This design was run with a modified .lib file in place of the original IHP SG13G2 PDK's. Gate delays, capacitances and power were changed (see the excerpt below), so these are not the results of the original IHP SG13G2. The PDK's .lef, .gds and wire RC files are unchanged.

`config.mk`:
```
export PLATFORM = ihp-sg13g2
export DESIGN_NAME = alu_issue_flat
export DESIGN_NICKNAME = d
export VERILOG_FILES = /design/src/rtl/riscv_pkg.sv /design/src/rtl/alu_issue_if.sv /design/src/rtl/alu_issue_decode.sv /design/src/rtl/alu_issue.sv /design/src/flat_wrapper.sv
export SDC_FILE = /design/constraint.sdc
export NUM_CORES = 1
export LEC_CHECK = 0
export ABC_AREA = 1
export BUFFER_PORTS_ARGS = -buffer_cell sg13g2_buf_2
export CAP_MARGIN = 30
export CORE_UTILIZATION = 35
export DETAILED_ROUTE_END_ITERATION = 10
export HOLD_SLACK_MARGIN = 0.12
export LIB_FILES = /design/modified/sg13g2_stdcell_typ_1p20V_25C.lib
export PLACE_DENSITY = 0.58
export SETUP_SLACK_MARGIN = 0.2
export SYNTH_ARGS = -nofsm -noshare
export SYNTH_HDL_FRONTEND = slang
export SYNTH_SLANG_ARGS = --single-unit
export TNS_END_PERCENT = 50
```
`constraint.sdc`:
```
create_clock -name clk -period 1.1 [get_ports clk]
set_input_delay 0.22 -clock clk [delete_from_list [all_inputs] [get_ports clk]]
set_output_delay 0.22 -clock clk [all_outputs]
set_load 0.01 [all_outputs]
```
`src/rtl/riscv_pkg.sv`:
```
// Shared RV32 constants and the issue-slot bundle for the ALU issue stage.
// Optional ALU_ISSUE_M_EXT_EN admits MUL/DIV/REM encodings at decode.
package riscv_pkg;

    localparam int XLEN = 32;

    localparam logic [6:0] OPC_OP    = 7'b0110011;
    localparam logic [6:0] OPC_OPIMM = 7'b0010011;

    localparam logic [6:0] F7_BASE   = 7'b0000000;
    localparam logic [6:0] F7_ALT    = 7'b0100000;
    localparam logic [6:0] F7_MULDIV = 7'b0000001;

    localparam logic [2:0] F3_ADD = 3'b000;
    localparam logic [2:0] F3_SLL = 3'b001;
    localparam logic [2:0] F3_SR  = 3'b101;
    localparam logic [2:0] F3_MUL = 3'b000;
    localparam logic [2:0] F3_DIV = 3'b100;
    localparam logic [2:0] F3_REM = 3'b110;

    typedef struct packed {
        logic [XLEN-1:0] op1;
        logic [XLEN-1:0] op2;
        logic [6:0]      opcode;
        logic [2:0]      funct3;
        logic [6:0]      funct7;
        logic [4:0]      rd;
        logic [4:0]      rs1;
        logic [4:0]      rs2;
        logic            illegal;
    } issue_slot_t;

endpackage

```
`src/rtl/alu_issue_if.sv`:
```
// Fetch-in / execute-out handshake bundle of the ALU issue stage.
// slave is the issue stage, master is the surrounding pipeline.
interface alu_issue_if #(
    parameter int WIDTH = 32
);
    logic             in_valid;
    logic             in_ready;
    logic [31:0]      instr;
    logic             out_valid;
    logic             out_ready;
    logic [WIDTH-1:0] op1;
    logic [WIDTH-1:0] op2;
    logic [6:0]       opcode;
    logic [2:0]       funct3;
    logic [6:0]       funct7;
    logic [4:0]       rd;
    logic             illegal;

    modport slave (
        input  in_valid, instr, out_ready,
        output in_ready, out_valid, op1, op2,
        output opcode, funct3, funct7, rd, illegal
    );

    modport master (
        output in_valid, instr, out_ready,
        input  in_ready, out_valid, op1, op2,
        input  opcode, funct3, funct7, rd, illegal
    );
endinterface

```
`src/rtl/alu_issue_decode.sv`:
```
// Combinational legality check, immediate/shamt build and op2 select.
// ALU_ISSUE_M_EXT_EN makes MUL/DIV/REM (funct7 0000001) legal.
module alu_issue_decode
    import riscv_pkg::*;
#(
    parameter int WIDTH = 32
) (
    input  logic [6:0]       i_opcode,
    input  logic [2:0]       i_funct3,
    input  logic [11:0]      i_imm12,
    input  logic [WIDTH-1:0] i_rs1_val,
    input  logic [WIDTH-1:0] i_rs2_val,
    output logic [WIDTH-1:0] o_op1,
    output logic [WIDTH-1:0] o_op2,
    output logic [6:0]       o_funct7,
    output logic             o_illegal
);
    localparam int SHW = $clog2(WIDTH);

    logic [6:0]       w_f7;
    logic [WIDTH-1:0] w_shamt;
    logic [WIDTH-1:0] w_imm;
    logic             w_is_op;
    logic             w_is_opimm;
    logic             w_is_shift;
    logic             w_alt_ok;
    logic             w_mext_ok;

    assign w_f7       = i_imm12[11:5];
    assign w_shamt    = {{(WIDTH-SHW){1'b0}}, i_imm12[SHW-1:0]};
    assign w_imm      = {{(WIDTH-12){i_imm12[11]}}, i_imm12};
    assign w_is_op    = (i_opcode == OPC_OP);
    assign w_is_opimm = (i_opcode == OPC_OPIMM);
    assign w_is_shift = (i_funct3 == F3_SLL) || (i_funct3 == F3_SR);
    assign w_alt_ok   = (i_funct3 == F3_ADD) || (i_funct3 == F3_SR);

`ifdef ALU_ISSUE_M_EXT_EN
    assign w_mext_ok = (w_f7 == F7_MULDIV) &&
                       ((i_funct3 == F3_MUL) ||
                        (i_funct3 == F3_DIV) ||
                        (i_funct3 == F3_REM));
`else
    assign w_mext_ok = 1'b0;
`endif

    always_comb begin
        o_op1     = '0;
        o_op2     = '0;
        o_funct7  = w_f7;
        o_illegal = 1'b1;
        unique case (1'b1)
            w_is_op: begin
                o_op1     = i_rs1_val;
                o_op2     = i_rs2_val;
                o_illegal = !((w_f7 == F7_BASE) ||
                              ((w_f7 == F7_ALT) && w_alt_ok) ||
                              w_mext_ok);
            end
            w_is_opimm: begin
                o_op1 = i_rs1_val;
                if (w_is_shift) begin
                    o_op2     = w_shamt;
                    o_illegal = !((w_f7 == F7_BASE) ||
                                  ((w_f7 == F7_ALT) &&
                                   (i_funct3 == F3_SR)));
                end else begin
                    // upper imm bits are not a funct7 here
                    o_op2     = w_imm;
                    o_funct7  = F7_BASE;
                    o_illegal = 1'b0;
                end
            end
            default: ;
        endcase
    end
endmodule

```
`src/rtl/alu_issue.sv`:
```
// Issue stage: reads/forwards operands and holds one decoded ALU op
// in a valid/ready slot. ALU_ISSUE_M_EXT_EN enables M-extension ops.
module alu_issue
    import riscv_pkg::*;
#(
    parameter int WIDTH = 32,
    parameter int NREGS = 32
) (
    input  logic                     clk,
    input  logic                     rst,
    alu_issue_if.slave               bus,
    output logic [$clog2(NREGS)-1:0] rs1_addr,
    output logic [$clog2(NREGS)-1:0] rs2_addr,
    input  logic [WIDTH-1:0]         rs1_data,
    input  logic [WIDTH-1:0]         rs2_data,
    input  logic                     wb_en,
    input  logic [$clog2(NREGS)-1:0] wb_rd,
    input  logic [WIDTH-1:0]         wb_data,
    input  logic                     flush,
    output logic [31:0]              issue_count
);
    localparam int AW = $clog2(NREGS);

    issue_slot_t      r_slot;
    logic             r_valid;
    logic [31:0]      r_count;

    logic [WIDTH-1:0] w_rs1_val;
    logic [WIDTH-1:0] w_rs2_val;
    logic [WIDTH-1:0] w_dec_op1;
    logic [WIDTH-1:0] w_dec_op2;
    logic [6:0]       w_dec_f7;
    logic             w_dec_ill;
    logic             w_in_ready;
    logic             w_load;
    logic             w_fire;
    logic             w_wb_any;
    logic             w_hit1;
    logic             w_hit2;
    logic             w_has_rs1;
    logic             w_has_rs2;
    issue_slot_t      w_next;

    assign rs1_addr = bus.instr[15 +: AW];
    assign rs2_addr = bus.instr[20 +: AW];

    // x0 always reads zero, even against a same-cycle writeback
    assign w_rs1_val = (rs1_addr == '0) ? '0 :
                       (wb_en && wb_rd == rs1_addr) ? wb_data : rs1_data;
    assign w_rs2_val = (rs2_addr == '0) ? '0 :
                       (wb_en && wb_rd == rs2_addr) ? wb_data : rs2_data;

    alu_issue_decode #(
        .WIDTH(WIDTH)
    ) u_decode (
        .i_opcode (bus.instr[6:0]),
        .i_funct3 (bus.instr[14:12]),
        .i_imm12  (bus.instr[31:20]),
        .i_rs1_val(w_rs1_val),
        .i_rs2_val(w_rs2_val),
        .o_op1    (w_dec_op1),
        .o_op2    (w_dec_op2),
        .o_funct7 (w_dec_f7),
        .o_illegal(w_dec_ill)
    );

    always_comb begin
        w_next         = '0;
        w_next.op1     = XLEN'(w_dec_op1);
        w_next.op2     = XLEN'(w_dec_op2);
        w_next.opcode  = bus.instr[6:0];
        w_next.funct3  = bus.instr[14:12];
        w_next.funct7  = w_dec_f7;
        w_next.rd      = bus.instr[11:7];
        w_next.rs1     = bus.instr[19:15];
        w_next.rs2     = bus.instr[24:20];
        w_next.illegal = w_dec_ill;
    end

    assign w_in_ready = !r_valid || bus.out_ready;
    assign w_load     = bus.in_valid && w_in_ready && !flush;
    assign w_fire     = r_valid && bus.out_ready && !flush;

    // operands of a held op track later writebacks to its sources
    assign w_wb_any  = wb_en && (wb_rd != '0);
    assign w_has_rs2 = (r_slot.opcode == OPC_OP);
    assign w_has_rs1 = w_has_rs2 || (r_slot.opcode == OPC_OPIMM);
    assign w_hit1    = w_wb_any && w_has_rs1 &&
                       (5'(wb_rd) == r_slot.rs1);
    assign w_hit2    = w_wb_any && w_has_rs2 &&
                       (5'(wb_rd) == r_slot.rs2);

    always_ff @(posedge clk) begin
        if (rst) begin
            r_slot  <= '0;
            r_valid <= 1'b0;
            r_count <= '0;
        end else begin
            if (w_fire) begin
                r_count <= r_count + 32'd1;
            end
            if (flush) begin
                r_valid <= 1'b0;
            end else if (w_load) begin
                r_valid <= 1'b1;
                r_slot  <= w_next;
            end else if (bus.out_ready) begin
                r_valid <= 1'b0;
            end else if (r_valid) begin
                if (w_hit1) r_slot.op1 <= XLEN'(wb_data);
                if (w_hit2) r_slot.op2 <= XLEN'(wb_data);
            end
        end
    end

    assign bus.in_ready  = w_in_ready;
    assign bus.out_valid = r_valid;
    assign bus.op1       = WIDTH'(r_slot.op1);
    assign bus.op2       = WIDTH'(r_slot.op2);
    assign bus.opcode    = r_slot.opcode;
    assign bus.funct3    = r_slot.funct3;
    assign bus.funct7    = r_slot.funct7;
    assign bus.rd        = r_slot.rd;
    assign bus.illegal   = r_slot.illegal;
    assign issue_count   = r_count;
endmodule

```
`src/flat_wrapper.sv`:
```
// flat-port wrapper written by rule: the top's interface ports become plain ports
module alu_issue_flat import riscv_pkg::*;
#(
    parameter int WIDTH = 32,
    parameter int NREGS = 32
)
  (clk, rst, rs1_addr, rs2_addr, rs1_data, rs2_data, wb_en, wb_rd, wb_data, flush, issue_count, bus_in_valid, bus_instr, bus_out_ready, bus_in_ready, bus_out_valid, bus_op1, bus_op2, bus_opcode, bus_funct3, bus_funct7, bus_rd, bus_illegal);
  alu_issue_if #(.WIDTH(WIDTH)) bus_i ();
  input  logic clk;
  input  logic rst;
  output logic [$clog2(NREGS)-1:0] rs1_addr;
  output logic [$clog2(NREGS)-1:0] rs2_addr;
  input  logic [WIDTH-1:0] rs1_data;
  input  logic [WIDTH-1:0] rs2_data;
  input  logic wb_en;
  input  logic [$clog2(NREGS)-1:0] wb_rd;
  input  logic [WIDTH-1:0] wb_data;
  input  logic flush;
  output logic [31:0] issue_count;
  input wire logic [$bits(bus_i.in_valid)-1:0] bus_in_valid;
  input wire logic [$bits(bus_i.instr)-1:0] bus_instr;
  input wire logic [$bits(bus_i.out_ready)-1:0] bus_out_ready;
  output wire logic [$bits(bus_i.in_ready)-1:0] bus_in_ready;
  output wire logic [$bits(bus_i.out_valid)-1:0] bus_out_valid;
  output wire logic [$bits(bus_i.op1)-1:0] bus_op1;
  output wire logic [$bits(bus_i.op2)-1:0] bus_op2;
  output wire logic [$bits(bus_i.opcode)-1:0] bus_opcode;
  output wire logic [$bits(bus_i.funct3)-1:0] bus_funct3;
  output wire logic [$bits(bus_i.funct7)-1:0] bus_funct7;
  output wire logic [$bits(bus_i.rd)-1:0] bus_rd;
  output wire logic [$bits(bus_i.illegal)-1:0] bus_illegal;
  assign bus_i.in_valid = bus_in_valid;
  assign bus_i.instr = bus_instr;
  assign bus_i.out_ready = bus_out_ready;
  assign bus_in_ready = bus_i.in_ready;
  assign bus_out_valid = bus_i.out_valid;
  assign bus_op1 = bus_i.op1;
  assign bus_op2 = bus_i.op2;
  assign bus_opcode = bus_i.opcode;
  assign bus_funct3 = bus_i.funct3;
  assign bus_funct7 = bus_i.funct7;
  assign bus_rd = bus_i.rd;
  assign bus_illegal = bus_i.illegal;
  alu_issue #(.WIDTH(WIDTH), .NREGS(NREGS)) u_core (.clk(clk), .rst(rst), .bus(bus_i), .rs1_addr(rs1_addr), .rs2_addr(rs2_addr), .rs1_data(rs1_data), .rs2_data(rs2_data), .wb_en(wb_en), .wb_rd(wb_rd), .wb_data(wb_data), .flush(flush), .issue_count(issue_count));
endmodule
```
`ihp-sg13g2_excerpts/config.mk`:
```
# From ihp-sg13g2/config.mk (excerpt)
# A value set with ?= is a default, which the design's own settings replace.
export DONT_USE_CELLS += \
sg13g2_lgcp_1 \
sg13g2_sighold \
sg13g2_slgcp_1 \
sg13g2_dfrbp_2
export IO_PLACER_V ?= Metal2
export IO_PLACER_H ?= Metal3
export MIN_ROUTING_LAYER    ?= Metal2
export MAX_ROUTING_LAYER    ?= Metal5
```
`ihp-sg13g2_excerpts/tech.lef`:
```
# From ihp-sg13g2/lef/sg13g2_tech.lef (excerpt)
LAYER Metal2
  TYPE ROUTING ;
  DIRECTION VERTICAL ;
  PITCH 0.48 ;
  WIDTH 0.20 ;
END Metal2
LAYER Metal3
  TYPE ROUTING ;
  DIRECTION HORIZONTAL ;
  PITCH 0.42 ;
  WIDTH 0.20 ;
END Metal3
LAYER Metal4
  TYPE ROUTING ;
  DIRECTION VERTICAL ;
  PITCH 0.48 ;
  WIDTH 0.20 ;
END Metal4
LAYER Metal5
  TYPE ROUTING ;
  DIRECTION HORIZONTAL ;
  PITCH 0.42 ;
  WIDTH 0.20 ;
END Metal5
# From ihp-sg13g2/lef/sg13g2_stdcell.lef (excerpt)
SITE CoreSite
  CLASS CORE ;
  SIZE 0.48 BY 3.78 ;
END CoreSite
```
`ihp-sg13g2_excerpts/setRC.tcl`:
```
# From ihp-sg13g2/setRC.tcl (excerpt)
# Resistance in kohm and capacitance in pF, per um of wire. Final timing uses extracted values instead.
set_layer_rc -layer Metal2 -resistance 2.53519E-03 -capacitance 1.69121E-04
set_layer_rc -layer Metal3 -resistance 1.54329E-03 -capacitance 1.82832E-04
set_layer_rc -layer Metal4 -resistance 6.31424E-04 -capacitance 1.66454E-04
set_layer_rc -layer Metal5 -resistance 6.84051E-04 -capacitance 8.57431E-05
set_wire_rc -signal -resistance 2.07259E-03 -capacitance 1.73072E-04
set_wire_rc -clock -resistance 2.48603E-03 -capacitance 1.44812E-04
```
`ihp-sg13g2_excerpts/modified/cells.lib`:
```
/* Modified .lib (not the original IHP SG13G2 values) */
/* Excerpt of the modified library that the flow read. It holds, for a selection of cell families,
   the type with the most instances after synthesis of run 1. Some cells of the worst setup path
   after synthesis of run 1 are included. Delay tables are given for some arcs of that path, cut to
   the rows and columns near its slews and loads. Further tables are examples, with their first few
   index points only. Everything else is left out. */
/* /design/modified/sg13g2_stdcell_typ_1p20V_25C.lib (modified) */
library (sg13g2_stdcell_typ_1p20V_25C) {
  delay_model : table_lookup;
  capacitive_load_unit (1,pf);
  leakage_power_unit : "1pW";
  time_unit : "1ns";
  voltage_unit : "1V";
  input_threshold_pct_fall : 50;
  input_threshold_pct_rise : 50;
  nom_voltage : 1.2;
  output_threshold_pct_fall : 50;
  output_threshold_pct_rise : 50;
  slew_lower_threshold_pct_fall : 20;
  slew_lower_threshold_pct_rise : 20;
  slew_upper_threshold_pct_fall : 80;
  slew_upper_threshold_pct_rise : 80;
  power_lut_template (POWER_7x7ds1) {
    variable_1 : input_transition_time;
    variable_2 : total_output_net_capacitance;
  }
  lu_table_template (TIMING_DELAY_7x7ds1) {
    variable_1 : input_net_transition;
    variable_2 : total_output_net_capacitance;
  }
  power_lut_template (passive_POWER_7x1ds1) {
    variable_1 : input_transition_time;
  }
  cell (sg13g2_a21oi_1) {
    area : 9.072;
    cell_leakage_power : 212.927;
    pin (Y) {
      direction : "output";
      function : "!((A1*A2)+B1)";
      max_capacitance : 0.3;
      timing () {
        related_pin : "A1";
        timing_sense : negative_unate;
        timing_type : combinational;
        cell_rise (TIMING_DELAY_7x7ds1) {
          index_1 ("0.0186, 0.0966");
          index_2 ("0.001, 0.0234, 0.039");
          values ( \
            "0.0295534, 0.112583, 0.169304", \
            "0.0457681, 0.133032, 0.19002" \
          );
        }
      }
      internal_power () {
        related_pin : "B1";
        rise_power (POWER_7x7ds1) {
          index_1 ("0.0186, 0.0966");
          index_2 ("0.001, 0.0234, 0.039");
          values ( \
            "0.00176382, 0.00211574, 0.00208328", \
            "0.00171707, 0.00192001, 0.00195778" \
          );
        }
      }
    }
    pin (A1) {
      direction : "input";
      capacitance : 0.00295364;
    }
    pin (A2) {
      direction : "input";
      capacitance : 0.0029885;
    }
    pin (B1) {
      direction : "input";
      capacitance : 0.00282072;
    }
  }
  cell (sg13g2_and2_1) {
    area : 9.072;
    cell_leakage_power : 166.508;
    pin (X) {
      direction : "output";
      function : "(A*B)";
      max_capacitance : 0.3;
      timing () {
        related_pin : "A";
        timing_sense : positive_unate;
        timing_type : combinational;
        cell_rise (TIMING_DELAY_7x7ds1) {
          index_1 ("0.0186, 0.0966");
          index_2 ("0.001, 0.0234, 0.039");
          values ( \
            "0.0603307, 0.122925, 0.162694", \
            "0.0896234, 0.153103, 0.192804" \
          );
        }
      }
    }
    pin (A) {
      direction : "input";
      capacitance : 0.00279682;
    }
    pin (B) {
      direction : "input";
      capacitance : 0.00278973;
    }
  }
  cell (sg13g2_buf_1) {
    area : 7.2576;
    cell_leakage_power : 186.436;
    pin (X) {
      direction : "output";
      function : "A";
      max_capacitance : 0.3;
      timing () {
        related_pin : "A";
        timing_sense : positive_unate;
        timing_type : combinational;
        cell_rise (TIMING_DELAY_7x7ds1) {
          index_1 ("0.0186, 0.0966, 0.174");
          index_2 ("0.001, 0.0234, 0.039");
          values ( \
            "0.0467188, 0.108396, 0.149358", \
            "0.0779958, 0.140274, 0.181302", \
            "0.0975607, 0.160532, 0.201482" \
          );
        }
      }
    }
    pin (A) {
      direction : "input";
      capacitance : 0.00305558;
    }
  }
  cell (sg13g2_dfrbpq_1) {
    area : 48.9888;
    cell_leakage_power : 704.512;
    pin (Q) {
      direction : "output";
      function : "IQ";
      max_capacitance : 0.3;
      timing () {
        related_pin : "CLK";
        timing_sense : non_unate;
        timing_type : rising_edge;
        cell_rise (TIMING_DELAY_7x7ds1) {
          index_1 ("0.0186, 0.0966, 0.174");
          index_2 ("0.001, 0.0234, 0.039");
          values ( \
            "0.121923, 0.172814, 0.2066", \
            "0.151229, 0.202568, 0.236445", \
            "0.171251, 0.222495, 0.256363" \
          );
        }
      }
    }
    pin (CLK) {
      direction : "input";
      capacitance : 0.0026035;
      internal_power () {
        rise_power (passive_POWER_7x1ds1) {
          index_1 ("0.0186, 0.0966, 0.174");
          values ( \
            "0.0107154, 0.0103407, 0.0103663" \
          );
        }
      }
    }
    pin (D) {
      direction : "input";
      capacitance : 0.00133444;
    }
    pin (RESET_B) {
      direction : "input";
      capacitance : 0.00478146;
    }
    ff (IQ,IQN) {
      clear : "RESET_B'";
      clocked_on : "CLK";
      next_state : "D";
    }
  }
  cell (sg13g2_inv_1) {
    area : 5.4432;
    cell_leakage_power : 70.5636;
    pin (Y) {
      direction : "output";
      function : "!(A)";
      max_capacitance : 0.3;
      timing () {
        related_pin : "A";
        timing_sense : negative_unate;
        timing_type : combinational;
        cell_rise (TIMING_DELAY_7x7ds1) {
          index_1 ("0.0186, 0.0966, 0.174");
          index_2 ("0.001, 0.0234, 0.039");
          values ( \
            "0.0185082, 0.0764072, 0.115323", \
            "0.0358501, 0.114641, 0.155108", \
            "0.0445134, 0.144927, 0.190113" \
          );
        }
      }
    }
    pin (A) {
      direction : "input";
      capacitance : 0.00306817;
    }
  }
  cell (sg13g2_nand2_1) {
    area : 7.2576;
    cell_leakage_power : 142.18;
    pin (Y) {
      direction : "output";
      function : "!(A*B)";
      max_capacitance : 0.3;
    }
    pin (A) {
      direction : "input";
      capacitance : 0.0031168;
    }
    pin (B) {
      direction : "input";
      capacitance : 0.00321637;
    }
  }
  cell (sg13g2_nand2_2) {
    area : 10.8864;
    pin (Y) {
      direction : "output";
      function : "!(A*B)";
      max_capacitance : 0.6;
      timing () {
        related_pin : "A";
        timing_sense : negative_unate;
        timing_type : combinational;
        cell_fall (TIMING_DELAY_7x7ds1) {
          index_1 ("0.0186, 0.0966");
          index_2 ("0.001, 0.0468, 0.078");
          values ( \
            "0.0166554, 0.0770922, 0.116991", \
            "0.0291985, 0.101931, 0.142315" \
          );
        }
      }
    }
    pin (A) {
      direction : "input";
      capacitance : 0.00603895;
    }
    pin (B) {
      direction : "input";
      capacitance : 0.00617018;
    }
  }
  cell (sg13g2_nand3_1) {
    area : 9.072;
    pin (Y) {
      direction : "output";
      function : "!(A*B*C)";
      max_capacitance : 0.3;
      timing () {
        related_pin : "A";
        timing_sense : negative_unate;
        timing_type : combinational;
        cell_fall (TIMING_DELAY_7x7ds1) {
          index_1 ("0.0186, 0.0966");
          index_2 ("0.001, 0.0234");
          values ( \
            "0.0263578, 0.108146", \
            "0.0416524, 0.130249" \
          );
        }
      }
    }
    pin (A) {
      direction : "input";
      capacitance : 0.00311015;
    }
    pin (B) {
      direction : "input";
      capacitance : 0.00325025;
    }
    pin (C) {
      direction : "input";
      capacitance : 0.0032175;
    }
  }
  cell (sg13g2_nand4_1) {
    area : 10.8864;
    pin (Y) {
      direction : "output";
      function : "!(A*B*C*D)";
      max_capacitance : 0.3;
      timing () {
        related_pin : "A";
        timing_sense : negative_unate;
        timing_type : combinational;
        cell_fall (TIMING_DELAY_7x7ds1) {
          index_1 ("0.0186, 0.0966, 0.174");
          index_2 ("0.001, 0.0234, 0.039");
          values ( \
            "0.0342853, 0.141726, 0.215229", \
            "0.0499703, 0.161701, 0.235479", \
            "0.0610218, 0.181647, 0.25589" \
          );
        }
      }
    }
    pin (A) {
      direction : "input";
      capacitance : 0.00310071;
    }
    pin (B) {
      direction : "input";
      capacitance : 0.00325117;
    }
    pin (C) {
      direction : "input";
      capacitance : 0.0032714;
    }
    pin (D) {
      direction : "input";
      capacitance : 0.00323929;
    }
  }
  cell (sg13g2_nor2_1) {
    area : 7.2576;
    cell_leakage_power : 116.922;
    pin (Y) {
      direction : "output";
      function : "!(A+B)";
      max_capacitance : 0.3;
    }
    pin (A) {
      direction : "input";
      capacitance : 0.00398329;
    }
    pin (B) {
      direction : "input";
      capacitance : 0.00382397;
    }
  }
  cell (sg13g2_nor2_2) {
    area : 10.8864;
    pin (Y) {
      direction : "output";
      function : "!(A+B)";
      max_capacitance : 0.3;
      timing () {
        related_pin : "B";
        timing_sense : negative_unate;
        timing_type : combinational;
        cell_rise (TIMING_DELAY_7x7ds1) {
          index_1 ("0.0186, 0.0966");
          index_2 ("0.001, 0.0234");
          values ( \
            "0.0257805, 0.0824333", \
            "0.0428155, 0.110591" \
          );
        }
        cell_fall (TIMING_DELAY_7x7ds1) {
          index_1 ("0.0186, 0.0966");
          index_2 ("0.001, 0.0234");
          values ( \
            "0.0163984, 0.0395166", \
            "0.0320656, 0.0722513" \
          );
        }
      }
    }
    pin (A) {
      direction : "input";
      capacitance : 0.00760235;
    }
    pin (B) {
      direction : "input";
      capacitance : 0.00734166;
    }
  }
  cell (sg13g2_o21ai_1) {
    area : 9.072;
    cell_leakage_power : 160.833;
    pin (Y) {
      direction : "output";
      function : "!((A1+A2)*B1)";
      max_capacitance : 0.3;
      timing () {
        related_pin : "A1";
        timing_sense : negative_unate;
        timing_type : combinational;
        cell_rise (TIMING_DELAY_7x7ds1) {
          index_1 ("0.0186, 0.0966");
          index_2 ("0.001, 0.0234");
          values ( \
            "0.0655047, 0.219154", \
            "0.0934413, 0.250911" \
          );
        }
      }
      internal_power () {
        related_pin : "B1";
        rise_power (POWER_7x7ds1) {
          index_1 ("0.0186, 0.0966, 0.174");
          index_2 ("0.001, 0.0234");
          values ( \
            "0.00155353, 0.00202463", \
            "0.00141284, 0.00180812", \
            "0.00154886, 0.00167542" \
          );
        }
      }
    }
    pin (A1) {
      direction : "input";
      capacitance : 0.00343898;
    }
    pin (A2) {
      direction : "input";
      capacitance : 0.00340741;
    }
    pin (B1) {
      direction : "input";
      capacitance : 0.00327382;
    }
  }
  cell (sg13g2_or2_1) {
    area : 9.072;
    cell_leakage_power : 224.045;
    pin (X) {
      direction : "output";
      function : "(A+B)";
      max_capacitance : 0.3;
      timing () {
        related_pin : "A";
        timing_sense : positive_unate;
        timing_type : combinational;
        cell_rise (TIMING_DELAY_7x7ds1) {
          index_1 ("0.0186, 0.0966");
          index_2 ("0.001, 0.0234");
          values ( \
            "0.054112, 0.117447", \
            "0.0897892, 0.153627" \
          );
        }
      }
    }
    pin (A) {
      direction : "input";
      capacitance : 0.00259219;
    }
    pin (B) {
      direction : "input";
      capacitance : 0.00241198;
    }
  }
  cell (sg13g2_tiehi) {
    area : 7.2576;
    cell_leakage_power : 96.3897;
    pin (L_HI) {
      direction : "output";
      function : "1";
    }
  }
  cell (sg13g2_xnor2_1) {
    area : 14.5152;
    cell_leakage_power : 399.272;
    pin (Y) {
      direction : "output";
      function : "!(A^B)";
      max_capacitance : 0.3;
      timing () {
        related_pin : "A";
        timing_sense : non_unate;
        timing_type : combinational;
        cell_rise (TIMING_DELAY_7x7ds1) {
          index_1 ("0.0186, 0.0966");
          index_2 ("0.001, 0.0234, 0.039");
          values ( \
            "0.0609236, 0.208785, 0.309509", \
            "0.0917703, 0.244813, 0.345944" \
          );
        }
      }
    }
    pin (A) {
      direction : "input";
      capacitance : 0.00528448;
    }
    pin (B) {
      direction : "input";
      capacitance : 0.00478301;
    }
  }
}
```
# results with the modified .lib
## The excerpt's cells in the synthesized netlist of run 1

Cells by type:

| library cell | count | area of all instances (sq um) |
|---|---|---|
| buf_1 | 152 | 1103.2 |
| a21oi_1 | 133 | 1206.6 |
| dfrbpq_1 | 130 | 6368.5 |
| inv_1 | 128 | 696.7 |
| o21ai_1 | 124 | 1124.9 |
| nand2_1 | 122 | 885.4 |
| nand3_1 | 75 | 680.4 |
| nor2_1 | 27 | 196.0 |
| and2_1 | 26 | 235.9 |
| nand4_1 | 16 | 174.2 |
| xnor2_1 | 13 | 188.7 |
| nor2_2 | 5 | 54.4 |
| nand2_2 | 2 | 21.8 |
| or2_1 | 1 | 9.1 |
| tiehi | 1 | 7.3 |
| other types (15) | 153 | 1587.4 |
| total | 1108 | 14540.4 |

## Worst setup path after synthesis of run 1, arc by arc

Ideal clock, no wire load.

| launch | value |
|---|---|
| path kind | input to register |
| arrival at the input port | 0.2200 ns |

Arcs:

| library cell | timing arc | transitions | input slew (ns) | fanout | load (pF) | cell delay (ns) | arrival at the output (ns) |
|---|---|---|---|---|---|---|---|
| inv_4 | A->Y | fall->rise | 0.0000 | 3 | 0.0097 | 0.0171 | 0.2371 |
| nand3_1 | A->Y | rise->fall | 0.0129 | 3 | 0.0125 | 0.0669 | 0.3040 |
| nor2_2 | B->Y | fall->rise | 0.0765 | 6 | 0.0207 | 0.0955 | 0.3995 |
| nand4_1 | A->Y | rise->fall | 0.0898 | 4 | 0.0163 | 0.1247 | 0.5242 |
| inv_1 | A->Y | fall->rise | 0.1283 | 1 | 0.0031 | 0.0478 | 0.5720 |
| nand4_1 | A->Y | rise->fall | 0.0377 | 2 | 0.0102 | 0.0825 | 0.6545 |
| nor2b_2 | A->Y | fall->rise | 0.0913 | 2 | 0.0067 | 0.0570 | 0.7115 |
| nand4_1 | A->Y | rise->fall | 0.0488 | 4 | 0.0159 | 0.1129 | 0.8244 |
| nor2b_2 | A->Y | fall->rise | 0.1250 | 2 | 0.0093 | 0.0696 | 0.8941 |
| nand2_2 | A->Y | rise->fall | 0.0609 | 2 | 0.0103 | 0.0371 | 0.9311 |
| nor2b_2 | A->Y | fall->rise | 0.0299 | 3 | 0.0212 | 0.0786 | 1.0098 |
| nand2_2 | A->Y | rise->fall | 0.0873 | 2 | 0.0060 | 0.0356 | 1.0453 |
| nand2_1 | A->Y | fall->rise | 0.0258 | 1 | 0.0075 | 0.0264 | 1.0717 |
| nor2_2 | B->Y | rise->fall | 0.0270 | 1 | 0.0013 | 0.0185 | 1.0901 |

| end of the path | value |
|---|---|
| arrival time | 1.0901 ns |
| required time | 1.0095 ns |
| setup slack | -0.0807 ns |

# results with the modified .lib
==> results of run 1 <==
flip-flops by register name (all words and copies together), names as in the netlist:
register	cells
u_core.bus.funct7	7
u_core.bus.rd	5
u_core.bus.out_valid	1
u_core.r_slot	10
u_core.bus.op1	32
u_core.bus.opcode	7
u_core.issue_count	32
u_core.bus.funct3	3
u_core.bus.op2	32
u_core.bus.illegal	1
cell usage after synthesis (2+ instances only):
master / n
nand2b_1: 52
a21oi_1: 133
nor2_2: 5
xnor2_1: 13
o21ai_1: 124
nand2_2: 2
nor3_2: 2
xor2_1: 2
nor2b_2: 5
a21o_1: 25
a22oi_1: 6
nand3_1: 75
nor3_1: 15
nor2_1: 27
buf_1: 152
nand4_1: 16
nor4_1: 3
nand2_1: 122
buf_2: 8
and2_1: 26
nor2b_1: 26
a221oi_1: 3
and3_1: 3
dfrbpq_1: 130
inv_1: 128
worst reg2reg max path: stages, from the launching register on:
cell	delay, ns
dfrbpq_1	0.14
nand3_1	0.09
nor2_2	0.06
nand4_1	0.09
buf_2	0.10
nor2_2	0.06
nand4_1	0.10
nor2b_2	0.08
nand4_1	0.12
nor2_2	0.10
nand4_1	0.07
nor2b_1	0.07
layout make-up:
class                   count  area (sq um)  share of cell area
clock buffers              51          1520              0.0624
inverters                 129           753              0.0309
multi-input cells         686          6400               0.263
repair buffers            630          8280               0.340
flip-flops and latches    130          6460               0.265
tie cells                 130           943              0.0387
per-layer routing:
layer   vias to the layer above  global-route usage
Metal5                        -                   0
Metal4                        0             0.00283
Metal3                      229               0.158
Metal2                     4099               0.264
Metal1                     4822                   -
power by group:
part	internal [W]	switching (W)	total, W
clock network	0.00460	0.00207	0.00667
logic	0.00108	0.000823	0.00190
registers	0.00651	0.000101	0.00661
total	0.0122	0.00299	0.0152
worst min-delay path by stage:
| stage | to | cells past startpoint |
|---|---|---|
| 6_report | u_core.issue_count[1]$_SDFFE_PP0P_ | 5 |
| 2_1_floorplan | u_core.bus.op2[4]$_SDFFE_PP0P_ | 2 |
| 4_1_cts | u_core.bus.out_valid$_SDFFE_PP0P_ | 3 |
| 3_5_place_dp | u_core.bus.illegal$_SDFFE_PP0P_ | 2 |
| 3_3_place_gp | u_core.bus.funct7[1]$_SDFFE_PP0P_ | 2 |
| 5_1_grt | u_core.bus.out_valid$_SDFFE_PP0P_ | 3 |
cell families after synthesis:
| family | after synthesis |
|---|---|
| compound gates | 291 |
| flops | 130 |
| other cells | 1 |
| buf+inv | 291 |
| simple gates | 380 |
| xor+xnor | 15 |
what timing repair did:
action	4_1_cts	5_1_grt
setup buffers	27	3
pin swaps	21	21
endpoints found under the hold margin	104	4
endpoints found under the setup margin	168	167
resized for setup	137	88
hold buffers	111	3
metrics by stage:
stage / instance area, sq um / util / power, W / instances / hold WS, ns
global placement: 19000 / 0.466 / 0.00795 / 1559 / 0.207
CTS: 23700 / 0.581 / 0.0152 / 1751 / 0.0622
finish: 24400 / 0.597 / 0.0152 / 1756 / 0.133
detailed placement: 19000 / 0.467 / 0.00796 / 1562 / 0.209
floorplan: 15800 / - / 0.00729 / 1237 / 0.201
global route: 24400 / 0.597 / 0.0157 / 1756 / 0.118
==> flow_summary_export.csv, run 1 <==
group,metric,value,unit
worst_setup_path,critical_path.cell_chain,"nand3_1 -> nor2_2 -> nand4_1 -> buf_2 -> nor2_2 -> nand4_1 -> nor2b_2 -> nand4_1 -> nor2_2 -> nand4_1 -> nor2b_1",
logic_synthesis,netlist_area,0.0145,sq mm
worst_setup_path,crit_arrival,1.46,ns
logic_synthesis,synth_area_per_cell,13.1,sq um
die,die_area,0.0570,sq mm
sta,tightest_slew,0.221,ns
logic_synthesis,yosys.area_share.simple,0.225,
clock_network,path_clk_slew,0.02,ns
placement,place_ws,-0.339,ns
layout,drive_gt1_frac,0.318,
drt,top_layer,"Metal4",
drt,metal3WireLength,18800,um
logic_synthesis,synth_top_cell_by_area,"dfrbpq_1",
die,core-area,0.0408,sq mm
power,peakVddDrop,0.0286,V
worst_setup_path,r2r_cells,11,
min_path,hp-start,"bus_out_ready",
logic_synthesis,synthXorXnorAreaFrac,0.0150,
logic_synthesis,yosysWarnings,1,
clock_network,clock-root-buffer,"buf_8",
drt,viasPerCell,5.21,
drt,drtIter0Drc,548,
logic_synthesis,syn_inst,1108,
drt,post_drt_wl_per_cell,25.5,um
die,rows,53,
sta,finalCritPeriodShare,1.06,
clock_network,clk_latency,0.39,ns
logic_synthesis,yosys_most_used_dff,"dfrbpq_1",
logic_synthesis,synth.distinct_cells,30,
logic_synthesis,synth_top_area_frac,0.438,
layout,most-common-layout-cells,"buf_2, tiehi, o21ai_1, a21oi_1, buf_1",
logic_synthesis,synth-compound-area-share,0.190,
drt,ant_nets,0,
clock_network,clk_path_buf_depth,3,
placement,place_hpwl,34100,um
worst_setup_path,cp-startpoint,"u_core.bus.out_valid$_SDFFE_PP0P_",
layout,fill_cells,2192,
placement,numPortBuffers,269,
worst_setup_path,critPathBufInv,1,
sta,fin_ws,-0.0646,ns
worst_setup_path,crit_path_start_kind,"flip-flop",
worst_setup_path,worst_r2r_startpoint,"u_core.bus.out_valid$_SDFFE_PP0P_",
worst_setup_path,path_max_fanout,3,
worst_setup_path,cp_slowest_stage_delay,0.14,ns
clock_network,cts_tree,"built",
logic_synthesis,synthMuxAreaShare,0,
sta,drv_fanout,1,
sta,fin_skew,0.00601,ns
worst_setup_path,cp.required,1.40,ns
flow_run,cap_violations,0,
worst_setup_path,regToRegSetupSlack,-0.06,ns
worst_setup_path,crit_family,"simple AND/OR/NAND/NOR gates",
die,taps,0,
sta,rsz0062_at_grt,"true",
run_status,violations,"fanout limit, setup timing",
run_status,outcome,"complete, but fails checks",
sta,period_minus_slack,1.16,ns
drt,wl_metal2,24500,um
die,die_h,239,um
sta,setup_tns,-0.242,ns
layout,nets,1895,
worst_setup_path,end_kind,"flip-flop",
die,io_pins,270,
global_route,overflow,0,
logic_synthesis,yosysSeqAreaShare,0.438,
worst_setup_path,r2r-end,"u_core.issue_count[30]$_SDFFE_PP0P_",
global_route,grt_max_degree,17,
sta,setup_violations,10,
logic_synthesis,netlist_top_cells_area,"dfrbpq_1, a21oi_1, o21ai_1",
logic_synthesis,ys_ff_latch,130,
clock_network,numCtsBuffers,49,
sta,slew_headroom,0.912,
global_route,grt.total_usage,0.103,
die,die_x,239,um
drt,routed_wl,44800,um
layout,diodes,0,
placement,place_congestion,0.567,
power,p_leak,2060,nW
worst_setup_path,crit_path_end,"u_core.issue_count[30]$_SDFFE_PP0P_",
sta,drv_slew,0,
global_route,grt_pass1_vias,9268,
logic_synthesis,synth_comb_area_leader,"simple AND/OR/NAND/NOR gates",
worst_setup_path,cp_slowest_cell,"dfrbpq_1",
worst_setup_path,critPathMostFrequentCell,"nand4_1",
power,p_per_area,624,mW/mm^2
drt,drt_pre_antenna_iters,5,
layout,layout.cells.most_common,"buf_2",
clock_network,cts.htree.levels,5,
sta,max_freq,859,MHz
clock_network,clock-sinks,130,
worst_setup_path,cp_num_cells,11,
drt,drc,0,
global_route,grt_pass1_wl,67200,um
sta,final_hold_viol_count,0,
min_path,hold_path.class,"input port to flip-flop",
die,initial_core_util,0.357,
worst_setup_path,crit_type,"flip-flop to flip-flop",
drt,vias,9150,
layout,area_growth_syn_to_layout,67.5,%
drt,routed-wl-metal4,1550,um
global_route,antenna_found_initial,0,
Power figures use the tool's default switching activity.
==> run 2, diff against run 1 <==
Settings changed: CORE_ASPECT_RATIO set to 0.6.
# results with the modified .lib
==> run 2 against run 1 <==
Compared with the run above:
- the run still ends with fanout limit, setup timing unresolved
- cell count down 0.63%
- die area up 0.82%
- critical path depth rose by 2
- combinational power is 5% higher
- register-to-register slack worse by 0.02 ns
- via count up 0.78%
- clock skew increased by 0.0024 ns
- critical path type unchanged
- largest power group is now sequential cells
==> flow_summary_export.csv, run 2 (synthesized netlist as in run 1, its figures left out) <==
group,metric,value,unit
run_status,outcome,"complete, but fails checks",
run_status,violations,"fanout limit, setup timing",
die,initial_core_util,0.357,
die,core-area,0.0407,sq mm
power,p_clk_frac,0.434,
die,die_h,193,um
global_route,grt_max_degree,17,
clock_network,clock-root-buffer,"buf_8",
clock_network,cts_tree,"built",
layout,drive_gt1_frac,0.341,
clock_network,clk_path_buf_depth,3,
power,swShare,0.196,
worst_setup_path,crit_type,"flip-flop to flip-flop",
sta,rsz0062_at_grt,"true",
worst_setup_path,path_max_fanout,2,
die,die_x,298,um
drt,ant_nets,0,
worst_setup_path,end_kind,"flip-flop",
layout,layout.cells.most_common,"buf_2",
clock_network,path_clk_slew,0.02,ns
placement,placed_area,0.0189,sq mm
drt,drtIter0Drc,523,
sta,drv_slew,0,
sta,fin_ws,-0.0808,ns
drt,routed-wl-metal4,1380,um
sta,max_freq,847,MHz
layout,most-common-layout-cells,"buf_2, tiehi, buf_8, o21ai_1, a21oi_1",
drt,wl_metal2,24000,um
drt,viasPerCell,5.28,
clock_network,numCtsBuffers,49,
sta,finalCritPeriodShare,1.07,
drt,routed_wl,47000,um
layout,final_area,0.0247,sq mm
drt,vias,9221,
power,peakVddDrop,0.00953,V
flow_run,cap_violations,0,
global_route,overflow,0,
power,intPower,0.0123,W
sta,fin_skew,0.00844,ns
die,io_pins,270,
sta,drv_fanout,1,
placement,numPortBuffers,269,
worst_setup_path,crit_path_start_kind,"flip-flop",
power,pwr-share-comb,0.130,
global_route,grt_pass1_vias,9579,
min_path,hold_path.class,"input port to flip-flop",
sta,period_minus_slack,1.18,ns
sta,tightest_slew,0.213,ns
drt,drt_pre_antenna_iters,5,
global_route,grt.total_usage,0.104,
clock_network,clk_latency,0.39,ns
sta,slew_headroom,0.915,
placement,place_hpwl,35800,um
sta,final_hold_viol_count,0,
die,taps,0,
drt,drc,0,
clock_network,clock-sinks,130,
power,p_per_area,617,mW/mm^2
layout,nets,1884,
drt,metal3WireLength,21600,um
layout,area_growth_syn_to_layout,70.1,%
worst_setup_path,cp.required,1.40,ns
drt,post_drt_wl_per_cell,27.0,um
clock_network,cts.htree.levels,5,
power,p_sw,0.00299,W
placement,place_congestion,0.566,
power,pwr-share-seq,0.435,
die,rows,41,
layout,final_core_util,0.608,
power,p_leak,2050,nW
sta,setup_violations,41,
global_route,antenna_found_initial,0,
die,die_area,0.0575,sq mm
sta,setup_tns,-1.06,ns
global_route,grt_pass1_wl,68500,um
worst_setup_path,crit_arrival,1.48,ns
layout,diodes,0,
## run 2: cell count changes in the layout (fill, tap and decap cells not counted), moves of 3 or more
| cell | change |
|---|---|
| a21oi_1 | -3 |
| a21oi_2 | +3 |
| buf_1 | -9 |
| buf_16 | +7 |
| buf_2 | -8 |
| buf_4 | -7 |
| buf_8 | +11 |
| dfrbpq_1 | -18 |
| dfrbpq_2 | +18 |
| dlygate4sd3_1 | -5 |
| inv_1 | -3 |
| inv_4 | +3 |
| nand2_1 | -7 |
| nand2_2 | +7 |
## run 2: metrics by stage
stage / hold slack [ns] / power, W / cells / worst slack [ns]
after floorplan: 0.201 / 0.00729 / 1237 / -0.0768
after global placement: 0.212 / 0.00795 / 1548 / -0.222
after detailed placement: 0.214 / 0.00796 / 1549 / -0.320
after CTS: 0.0916 / 0.0151 / 1728 / -0.0964
after global routing: 0.122 / 0.0157 / 1745 / -0.174
final: 0.145 / 0.0153 / 1745 / -0.0808
## run 2: layer usage
metal	up-vias	part of all wire	GRT usage
Metal5	-	0	0
Metal4	0	0.029	0.00237
Metal3	220	0.46	0.177
Metal2	4218	0.51	0.245
Metal1	4783	-	-
## run 2: cell type report
type	count	area (sq um)
flip-flops and latches	130	6490
multi-input cells	686	6460
repair buffers	619	8540
clock buffers	51	1520
inverters	129	780
fillers	2148	16000
tie cells	130	943
## run 2: power by group through the flow
stage / clock (W) / combinational (W) / sequential (W)
final: 0.00663 / 0.00199 / 0.00664
after global routing: 0.00696 / 0.00212 / 0.00666
after CTS: 0.00672 / 0.00178 / 0.00662
after detailed placement: 0 / 0.00132 / 0.00664
after global placement: 0 / 0.00131 / 0.00664
after floorplan: 0 / 0.000701 / 0.00659
## run 2: worst paths after layout
path	slack, ns	end	cells after the start	from
min	0.15	u_core.r_slot[3]$_SDFFE_PP0P_	5	bus_instr[22]
max reg2reg	-0.08	u_core.issue_count[17]$_SDFFE_PP0P_	13	u_core.bus.out_valid$_SDFFE_PP0P_
min reg2reg	0.22	u_core.bus.op2[0]$_SDFFE_PP0P_	2	u_core.bus.op2[0]$_SDFFE_PP0P_
max	-0.08	u_core.issue_count[17]$_SDFFE_PP0P_	13	u_core.bus.out_valid$_SDFFE_PP0P_
## run 2: critical path, stage by stage, from the launching register on
cell and delay, ns:
dfrbpq_2 0.14, nand3_1 0.08, nor2_2 0.10, nand4_1 0.10, inv_1 0.06, nand4_1 0.11
buf_1 0.09, buf_1 0.06, buf_1 0.06, buf_1 0.06, buf_1 0.06, buf_1 0.06
buf_1 0.06, a21oi_2 0.03
## run 2: repair_timing
item,CTS,global route
hold endpoints to repair,103,5
setup buffers,23,14
resized for setup,178,123
pin swaps,43,56
endpoints found under the setup margin,164,204
hold buffers,105,4
==> run 3, diff against run 2 <==
Settings changed: CORE_MARGIN set to 22, RECOVER_POWER set to 50.
# results with the modified .lib
==> run 3 against run 2 <==
Compared with the run above:
- the flow still finishes with violations (fanout limit, setup timing)
- core utilization fell by 1.4 points
- cell count fell by 1.2%
- hold slack got worse by 0.0088 ns
- first-iteration DRC count fell by 26%
==> flow_summary_export.csv, run 3 (synthesized netlist as in run 1, its figures left out) <==
group,metric,value,unit
die,die_x,307,um
drt,drtIter0Drc,389,
die,initial_core_util,0.357,
layout,fill_cells,2202,
drt,drc,0,
placement,place_congestion,0.572,
clock_network,clock-root-buffer,"buf_8",
worst_setup_path,cp_slowest_stage_delay,0.14,ns
power,peakVddDrop,0.0246,V
flow_run,cap_violations,0,
power,intPower,0.0122,W
global_route,grt.total_usage,0.0988,
run_status,outcome,"complete, but fails checks",
sta,fin_ws,-0.0223,ns
worst_setup_path,regToRegSetupSlack,-0.02,ns
sta,slew_headroom,0.914,
placement,place_ws,-0.204,ns
power,pwr-share-seq,0.436,
global_route,grt_pass1_vias,9500,
worst_setup_path,r2r-end,"u_core.issue_count[21]$_SDFFE_PP0P_",
drt,ant_nets,0,
worst_setup_path,r2r_cells,12,
sta,drv_fanout,1,
sta,fin_skew,0.00969,ns
clock_network,clock-sinks,130,
die,core-area,0.0408,sq mm
power,power,0.0152,W
worst_setup_path,crit_family,"simple AND/OR/NAND/NOR gates",
clock_network,numCtsBuffers,49,
layout,final_core_util,0.594,
worst_setup_path,crit_arrival,1.42,ns
power,pwr-share-comb,0.124,
power,p_per_area,629,mW/mm^2
sta,finalCritPeriodShare,1.02,
layout,diodes,0,
worst_setup_path,cp.required,1.40,ns
run_status,violations,"fanout limit, setup timing",
sta,tightest_slew,0.216,ns
sta,rsz0062_at_grt,"true",
worst_setup_path,crit_type,"flip-flop to flip-flop",
sta,period_minus_slack,1.12,ns
die,io_pins,270,
global_route,grt_max_degree,17,
global_route,grt_pass1_wl,69600,um
global_route,overflow,0,
clock_network,clk_path_buf_depth,3,
drt,routed-wl-metal4,1180,um
drt,routed_wl,48100,um
min_path,whs_path_depth,4,
worst_setup_path,crit_path_start_kind,"flip-flop",
drt,post_drt_wl_per_cell,27.9,um
drt,vias,8950,
layout,layout.cells.most_common,"buf_2",
sta,final_hold_viol_count,0,
placement,numPortBuffers,269,
min_path,min_to,"u_core.bus.op2[12]$_SDFFE_PP0P_",
drt,drt_pre_antenna_iters,5,
drt,metal3WireLength,22300,um
worst_setup_path,critical_path.cell_chain,"nand3_1 -> nor2_2 -> nand4_1 -> buf_2 -> nor2_2 -> nand4_1 -> nor2b_2 -> nand2_1 -> nor2b_1 -> buf_1 -> buf_1 -> nor3_1",
layout,nets,1863,
die,taps,0,
die,die_area,0.0620,sq mm
worst_setup_path,path_max_fanout,3,
min_path,hp-start,"rs2_data[12]",
worst_setup_path,worst_r2r_startpoint,"u_core.bus.out_valid$_SDFFE_PP0P_",
clock_network,path_clk_slew,0.03,ns
min_path,hold_path.class,"input port to flip-flop",
power,p_clk_frac,0.440,
layout,area_growth_syn_to_layout,66.6,%
power,swShare,0.200,
power,p_sw,0.00305,W
clock_network,clk_latency,0.40,ns
global_route,antenna_found_initial,0,
die,die_h,202,um
drt,wl_metal2,24500,um
worst_setup_path,critPathBufInv,3,
worst_setup_path,end_kind,"flip-flop",
power,p_leak,2080,nW
sta,setup_violations,7,
sta,drv_slew,0,
placement,place_hpwl,37300,um
sta,max_freq,891,MHz
drt,viasPerCell,5.19,
layout,most-common-layout-cells,"buf_2, tiehi, buf_8, o21ai_1, a21oi_1",
clock_network,cts.htree.levels,5,
die,rows,41,
clock_network,cts_tree,"built",
layout,drive_gt1_frac,0.329,
sta,setup_tns,-0.0944,ns
worst_setup_path,cp_slowest_cell,"dfrbpq_2",
[run 3: cell types whose count changed in the layout (fill, tap and decap cells not counted), moves of 2 or more]
cell	change
buf_2	-23
buf_1	+9
buf_16	-7
dfrbpq_1	-7
dfrbpq_2	+7
buf_4	+5
dlygate4sd3_1	-5
nand2_1	+5
nand2_2	-5
a21oi_1	+2
a21oi_2	-2
[run 3: area by class of cell]
| cell class | instances | area, sq um | share of cell area |
|---|---|---|---|
| clock buffers | 51 | 1520 | 0.0627 |
| tie cells | 130 | 943 | 0.0390 |
| inverters | 129 | 771 | 0.0318 |
| repair buffers | 598 | 8070 | 0.333 |
| multi-input cells | 686 | 6410 | 0.265 |
| flip-flops and latches | 130 | 6500 | 0.269 |
[run 3: metal layers]
layer	global-route usage	share of wire	vias up
Metal4	0.00212	0.024	2
Metal5	0	0.00010	-
Metal3	0.172	0.47	170
Metal1	-	-	4732
Metal2	0.226	0.51	4046
[run 3: tightest hold or removal path: cells and delay by family]
kind	cells	cell delay [ns]
AOI/OAI and AO/OA	3	0.20
buffers and inverters	1	0.05
[run 3: timing repair]
action / CTS / global route
hold buffers: 103 / 1
resized for setup: 137 / 124
pin swaps: 20 / 21
endpoints found under the hold margin: 96 / 3
setup buffers: 9 / 9
endpoints found under the setup margin: 143 / 205
[run 3: power groups by stage]
stage | clock network [W] | logic [W] | registers [W]
floorplan | 0 | 0.000701 | 0.00659
global placement | 0 | 0.00134 | 0.00664
detailed placement | 0 | 0.00134 | 0.00664
CTS | 0.00675 | 0.00173 | 0.00661
global route | 0.00703 | 0.00204 | 0.00666
finish | 0.00671 | 0.00189 | 0.00664
[run 3: per-stage QoR]
step | hold slack (ns) | cell area (sq um) | cells
CTS | -0.0383 | 23200 | 1715
detailed placement | 0.214 | 19000 | 1552
finish | 0.136 | 24200 | 1724
floorplan | 0.201 | 15800 | 1237
global placement | 0.209 | 19000 | 1552
global route | 0.111 | 24200 | 1724
[run 3: worst max-delay path by stage]
stage	startpoint	endpoint	cells after the start
floorplan	flush	u_core.issue_count[28]$_SDFFE_PP0P_	14
global placement	flush	u_core.issue_count[29]$_SDFFE_PP0P_	14
CTS	u_core.bus.out_valid$_SDFFE_PP0P_	u_core.issue_count[30]$_SDFFE_PP0P_	11
detailed placement	flush	u_core.issue_count[29]$_SDFFE_PP0P_	14
finish	u_core.bus.out_valid$_SDFFE_PP0P_	u_core.issue_count[21]$_SDFFE_PP0P_	12
global route	u_core.bus.out_valid$_SDFFE_PP0P_	u_core.issue_count[26]$_SDFFE_PP0P_	12
